[src/rtl/dvsd_pe_pkg.sv]
// Shared constants and types for the dvsd_pe priority-encoder request path.
package dvsd_pe_pkg;

  localparam int unsigned WIDTH  = 8;
  localparam int unsigned CODE_W = 3;

  typedef enum logic {
    IDLE  = 1'b0,
    GRANT = 1'b1
  } req_state_t;

  typedef logic [CODE_W-1:0] req_id_t;

endpackage

[src/rtl/dvsd_sync2.sv]
// Per-bit two-flop synchronizer for asynchronous request lines.
// Only instantiated when PE_REQ_SYNC_EN is defined.
module dvsd_sync2 #(
  parameter int unsigned WIDTH = 8
) (
  input  logic             clk,
  input  logic             rst_n,
  input  logic [WIDTH-1:0] d_i,
  output logic [WIDTH-1:0] q_o
);

  logic [WIDTH-1:0] meta_q;
  logic [WIDTH-1:0] sync_q;

  always_ff @(posedge clk or negedge rst_n) begin
    if (!rst_n) begin
      meta_q <= '0;
      sync_q <= '0;
    end else begin
      meta_q <= d_i;
      sync_q <= meta_q;
    end
  end

  assign q_o = sync_q;

endmodule

[src/rtl/dvsd_pe_req_latch.sv]
// Request capture / grant handshake in front of the dvsd_pe priority encoder.
// Define PE_REQ_SYNC_EN to put a two-flop synchronizer on every req_in bit.
module dvsd_pe_req_latch #(
  parameter int unsigned WIDTH  = 8,
  parameter int unsigned CODE_W = 3
) (
  input  logic              clk,
  input  logic              rst_n,
  input  logic [WIDTH-1:0]  req_in,
  input  logic              mask_wr,
  input  logic [WIDTH-1:0]  mask_din,
  output logic [WIDTH-1:0]  pe_in,
  output logic              pe_en,
  input  logic [CODE_W-1:0] pe_out,
  input  logic              pe_gs,
  output logic              irq,
  output logic [CODE_W-1:0] irq_id,
  input  logic              ack,
  output logic              lost
);

  import dvsd_pe_pkg::*;

  logic [WIDTH-1:0]  s;
  logic [WIDTH-1:0]  s_d_q;
  logic [WIDTH-1:0]  rise;
  logic [WIDTH-1:0]  clr;
  logic [WIDTH-1:0]  pend_q, pend_d;
  logic [WIDTH-1:0]  mask_q, mask_d;
  logic [WIDTH-1:0]  pe_in_q;
  logic [CODE_W-1:0] irq_id_q, irq_id_d;
  req_state_t        state_q, state_d;
  logic              irq_q;
  logic              pe_en_q;
  logic              lost_q, lost_d;

`ifdef PE_REQ_SYNC_EN
  dvsd_sync2 #(
    .WIDTH (WIDTH)
  ) u_sync (
    .clk   (clk),
    .rst_n (rst_n),
    .d_i   (req_in),
    .q_o   (s)
  );
`else
  assign s = req_in;
`endif

  // Edge detector history; comes out of reset low so a held line gives one rise.
  always_ff @(posedge clk or negedge rst_n) begin
    if (!rst_n) s_d_q <= '0;
    else        s_d_q <= s;
  end

  // Grant handshake: latch the encoder result, hold it until ack.
  always_comb begin
    state_d  = state_q;
    irq_id_d = irq_id_q;
    clr      = '0;
    case (state_q)
      IDLE: begin
        if (pe_gs) begin
          irq_id_d = pe_out;
          state_d  = GRANT;
        end
      end
      GRANT: begin
        if (ack) begin
          clr     = WIDTH'(1) << irq_id_q;
          state_d = IDLE;
        end
      end
      default: state_d = IDLE;
    endcase
  end

  // A fresh rise on the bit being cleared wins, so the new request survives.
  always_comb begin
    rise   = s & ~s_d_q;
    pend_d = (pend_q & ~clr) | rise;
    lost_d = |(rise & pend_q & ~clr);
    mask_d = mask_wr ? mask_din : mask_q;
  end

  always_ff @(posedge clk or negedge rst_n) begin
    if (!rst_n) begin
      state_q  <= IDLE;
      irq_id_q <= '0;
      pend_q   <= '0;
      mask_q   <= '1;
      pe_in_q  <= '0;
      pe_en_q  <= 1'b1;
      irq_q    <= 1'b0;
      lost_q   <= 1'b0;
    end else begin
      state_q  <= state_d;
      irq_id_q <= irq_id_d;
      pend_q   <= pend_d;
      mask_q   <= mask_d;
      pe_in_q  <= pend_d & mask_d;
      pe_en_q  <= (state_d == IDLE);
      irq_q    <= (state_d == GRANT);
      lost_q   <= lost_d;
    end
  end

  assign pe_in  = pe_in_q;
  assign pe_en  = pe_en_q;
  assign irq    = irq_q;
  assign irq_id = irq_id_q;
  assign lost   = lost_q;

endmodule
[config.mk]
export PLATFORM = asap7
export DESIGN_NAME = dvsd_pe_req_latch
export DESIGN_NICKNAME = d
export VERILOG_FILES = /design/src/rtl/dvsd_pe_pkg.sv /design/src/rtl/dvsd_sync2.sv /design/src/rtl/dvsd_pe_req_latch.sv
export SDC_FILE = /design/constraint.sdc
export NUM_CORES = 1
export LEC_CHECK = 0
export BUFFER_PORTS_ARGS = -buffer_cell BUFx2_ASAP7_75t_R
export CORE_ASPECT_RATIO = 0.75
export CORE_MARGIN = 1.5
export CORE_UTILIZATION = 49
export CORNER = BC
export DETAILED_ROUTE_END_ITERATION = 6
export PLACE_DENSITY = 0.81
export SETUP_SLACK_MARGIN = 5.0
export SLEW_MARGIN = 30
export SYNTH_ARGS = -nofsm -noshare
export SYNTH_HDL_FRONTEND = slang
export SYNTH_SLANG_ARGS = --single-unit
[constraint.sdc]
# times in ps, capacitances in fF
create_clock -name clk -period 160 [get_ports clk]
set_clock_uncertainty 5 [all_clocks]
set_input_delay 0 -clock clk [delete_from_list [all_inputs] [get_ports clk]]
set_output_delay 0 -clock clk [all_outputs]
set_load 2 [all_outputs]
Word-level counts from Yosys, hierarchy flattened
Cells that the tools add are included.
W data, S select, Z words.
- word-level logic and storage cells: 27
- bits of input ports: 24
- register bits after elaboration: 38
- output and inout bits: 14
- shift operators: 1
- multiplexer cells: 6
- reduce and logical (&&, ||, !) cells: 2
- bitwise operators: 10
- operator list (cell ; count):
    $and A8 B8 Y8 ; 5
    $mux W8 ; 3
    $not A8 Y8 ; 2
    $or A8 B8 Y8 ; 1
    $reduce_or A8 Y1 ; 1
    $shl A1 B3 Y8 const A ; 1
    $mux W1 ; 2
    $not A1 Y1 ; 2
    $pmux W1 S2 ; 1
    $reduce_and A2 Y1 ; 1

Logic depth before layout (Yosys ltp)
- depth in word-level cells: 7
- mapped depth: 6
- depth with buffers taken out: 5

Worst setup path after synthesis
Ideal clock, no wire load.
- path kind: register to register
- start: reg irq_id_q[0] (netlist: irq_id[0])
- end: reg lost_q (netlist: lost)
- cell stages (with the launch flop): 7
- required time: 148.7 ps
- clock period less this slack: 172.3 ps
- setup slack: -12.3 ps
- arrival time: 160.9 ps
- path buffers: 1
- setup time: 6.3 ps
- cells stage by stage: DFFASRHQNx1 > BUFx6f > INVx4 > OR5x1 > AND2x2 > AO32x1 > OR5x1
- cells in the longest elaborated chain, start to end: 6
- ends and longest elaborated chain (what ; line ; text):
    from (decl) ; dvsd_pe_req_latch.sv:31 ; logic [CODE_W-1:0] irq_id_q, irq_id_d;
    from (signal assigned) ; dvsd_pe_req_latch.sv:98 ; irq_id_q <= irq_id_d;
    $shl A1 B3 Y8 ; dvsd_pe_req_latch.sv:70 ; clr = WIDTH'(1) << irq_id_q;
    $mux W8 ; dvsd_pe_req_latch.sv:69 ; if (ack) begin
    $mux W8 ; dvsd_pe_req_latch.sv:61 ; case (state_q)
    $not A8 Y8 ; dvsd_pe_req_latch.sv:82 ; lost_d = |(rise & pend_q & ~clr);
    $and A8 B8 Y8 ; dvsd_pe_req_latch.sv:82 ;
    $reduce_or A8 Y1 ; dvsd_pe_req_latch.sv:82 ;
    named net lost_d ; dvsd_pe_req_latch.sv:35 ; logic lost_q, lost_d;
    to (signal assigned) ; dvsd_pe_req_latch.sv:104 ; lost_q <= lost_d;
    to (decl) ; dvsd_pe_req_latch.sv:35 ;
The timed path passes the listed nets, and every way through them passes these cells.
A chain may end at the register's enable or synchronous reset.

==> results.py <==
metrics = {
    "worst_setup_path": {
        "worstPathArrival_ps": 211,
        "start_kind": "flop",
        "crit_required_ps": 188,
        "path_max_fanout": 6,
        "crit_path_end_kind": "flop",
        "worstSetupPathType": "reg -> reg",
    },
    "pwr": {
        "swShare_pct": 30.1,
        "power.switching_mw": 0.247,
        "vdd_ir_drop_max_v": 0.00735,
        "p_int_mw": 0.575,
        "power_frac_seq_pct": 46.9,
        "finalPower_mw": 0.823,
        "clockPowerShare_pct": 21.3,
        "p_per_area_mw_per_mm2": 23600,
        "p_leak_nw": 16.9,
        "power.share.combinational_pct": 31.8,
    },
    "clock_tree": {
        "clk_latency_ps": 37,
        "clk_pin_slew_ps": 22,
        "cts_tree": "done",
        "clockBufferDepth": 2,
        "cts.sinks": 38,
        "cts_buffers": 5,
        "clockRootBuffer": "BUFx2",
        "cts-htree-levels": 2,
    },
    "sta": {
        "period_needed_ps": 183,
        "timing.final.crit_share_pct": 114,
        "relSlewSlack_pct": 76.1,
        "fmax_mhz": 5470,
        "drv_slew": 0,
        "tightest_slew_ps": 76.3,
        "hold_viol_final": 0,
        "final.setup.tns_ps": -35.6,
        "setup_ws_ps": -22.7,
        "rsz0062_at_grt": "true",
        "setup_viol": 5,
        "hold_ws_ps": 3.04,
    },
    "layout": {
        "layout_commonest_cell": "BUFx2",
        "utilization_pct": 79.6,
        "drive_gt1_share_pct": 55.2,
        "final_nets": 322,
        "fill_cells": 208,
        "final-instance-count-excl-fill": 339,
        "final_cell_mix": "118 x BUFx2, 38 x DFFASRHQNx1, 38 x TIEHIx1",
        "diodes": 0,
        "area_growth_pct": 57.8,
        "final_cell_area_um2": 34.8,
    },
    "placed_design": {
        "dpl.hpwl_um": 333,
        "placedInstanceArea_um2": 28.2,
        "gp_congestion": 0.496,
        "post-place-ws_ps": -15.7,
        "place_inst": 252,
        "portBuffers": 37,
    },
    "die": {
        "die-width_um": 10.8,
        "die_y_um": 8.81,
        "dieArea_um2": 94.8,
        "io_pins": 38,
        "initial_utilization_pct": 50.4,
        "fp-row-count": 21,
        "core_area_um2": 43.8,
    },
    "drt": {
        "drt_drc_violations_left": 0,
        "wl_m4_um": 54,
        "wl_m3_um": 272,
        "antenna_left": 0,
        "drt-m2-wl_um": 172,
        "wl_um": 523,
        "firstDrtPassIters": 4,
        "routedWlPerCell_um": 1.54,
        "drt_iter0_markers": 36,
        "viasPerCell": 5.46,
        "vias": 1851,
    },
    "yosys": {
        "ys_warn_count": 1,
        "synth.avg_cell_area_um2": 0.171,
        "yosysSeqAreaShare_pct": 65.2,
        "synthCells": 129,
        "syn_area_um2": 22.1,
        "synthFlopType": "DFFASRHQNx1",
        "async_flop_share_pct": 100,
        "synth_seq_cells": 38,
        "synth.distinct_cells": 23,
    },
    "job": {
        "maxCapViolCount": 0,
    },
    "global_route": {
        "grt_util_all_layers_pct": 7.07,
        "grt_overflow_total": 0,
        "grt_max_degree": 22,
        "grt_pass1_vias": 1846,
        "grt_first_pass_wirelength_um": 840,
    },
    "outcome": {
        "violations": "setup timing",
        "status": "finished with violations",
    },
    "min_path": {
        "hold_class": "in -> reg",
    },
}
[routing by layer]
layer	global-route usage [%]	share of wire [%]	vias to the layer above
M7	0	0	-
M4	2.69	10	26
M5	2.85	4.6	0
M1	-	-	714
M3	14.7	52	124
M2	14.5	33	987
M6	0	0	0
[flip-flops by register name, summed over array words and instances, names as in the netlist]
name    count
pe_in       8
pend_q      8
mask_q      8
irq_id      3
pe_en       1
s_d_q       8
irq         1
lost        1
[critical path: stages, from the launching register on]
cell	delay (ps)
DFFASRHQNx1	61
INVx2	16
AND5x1	33
NOR2x1	11
AO32x1	25
OR5x1	26
[power by group through the flow]
| stage | registers, mW | logic, mW | clock network [mW] |
|---|---|---|---|
| floorplan | 0.386 | 0.135 | 0 |
| global placement | 0.397 | 0.193 | 0 |
| detailed placement | 0.398 | 0.195 | 0 |
| CTS | 0.385 | 0.252 | 0.178 |
| global route | 0.387 | 0.273 | 0.185 |
| finish | 0.386 | 0.262 | 0.175 |
[layout make-up]
class                      count  area [um^2]  area share [%]
inverter                      21        0.991            2.85
sequential                    38         14.4            41.3
clock buffer                   6        0.539            1.55
tap                           42         1.22            3.51
multi-input combinational     65         6.33            18.2
timing repair buffer         129         9.70            27.8
tie                           38         1.66            4.77
[cell usage after synthesis, types with 3 or more instances]
cell type	count	area, um^2
NOR2x1	4	0.350
AND2x2	13	1.14
OA21x2	10	1.02
AO21x1	6	0.525
INVx1	18	0.787
DFFASRHQNx1	38	14.4
AO32x1	3	0.350
OR5x1	4	0.467
AND3x1	3	0.262
NAND2x1	12	1.05
[cell families after synthesis]
family	Yosys count	synth area share [%]
other cells	1	0.198
flops	38	65.2
simple gates	42	17.6
compound gates	23	10.8
buf+inv	25	6.27
[final timing paths]
kind                       slack, ps  depth (start not counted)             endpoint                start
setup / recovery                 -23                          5       lost$_DFF_PN0_        irq$_DFF_PN0_
hold / removal                     3                          5   s_d_q[6]$_DFF_PN0_            req_in[6]
setup reg to reg                 -23                          5       lost$_DFF_PN0_        irq$_DFF_PN0_
hold reg to reg                   35                          1  pend_q[2]$_DFF_PN0_  pend_q[2]$_DFF_PN0_
max in group asynchronous         96                          5  mask_q[5]$_DFF_PN1_                rst_n
min in group asynchronous         12                          6   s_d_q[7]$_DFF_PN0_                rst_n
[timing repair]
item | CTS | global route
pin swaps | 5 | 2
hold buffers | 76 | 0
setup buffers | 2 | 3
resized for setup | 1 | 1
endpoints found under the setup margin | 6 | 8
endpoints found under the hold margin | 59 | 0
No activity file was read; power rests on OpenSTA's default activity.
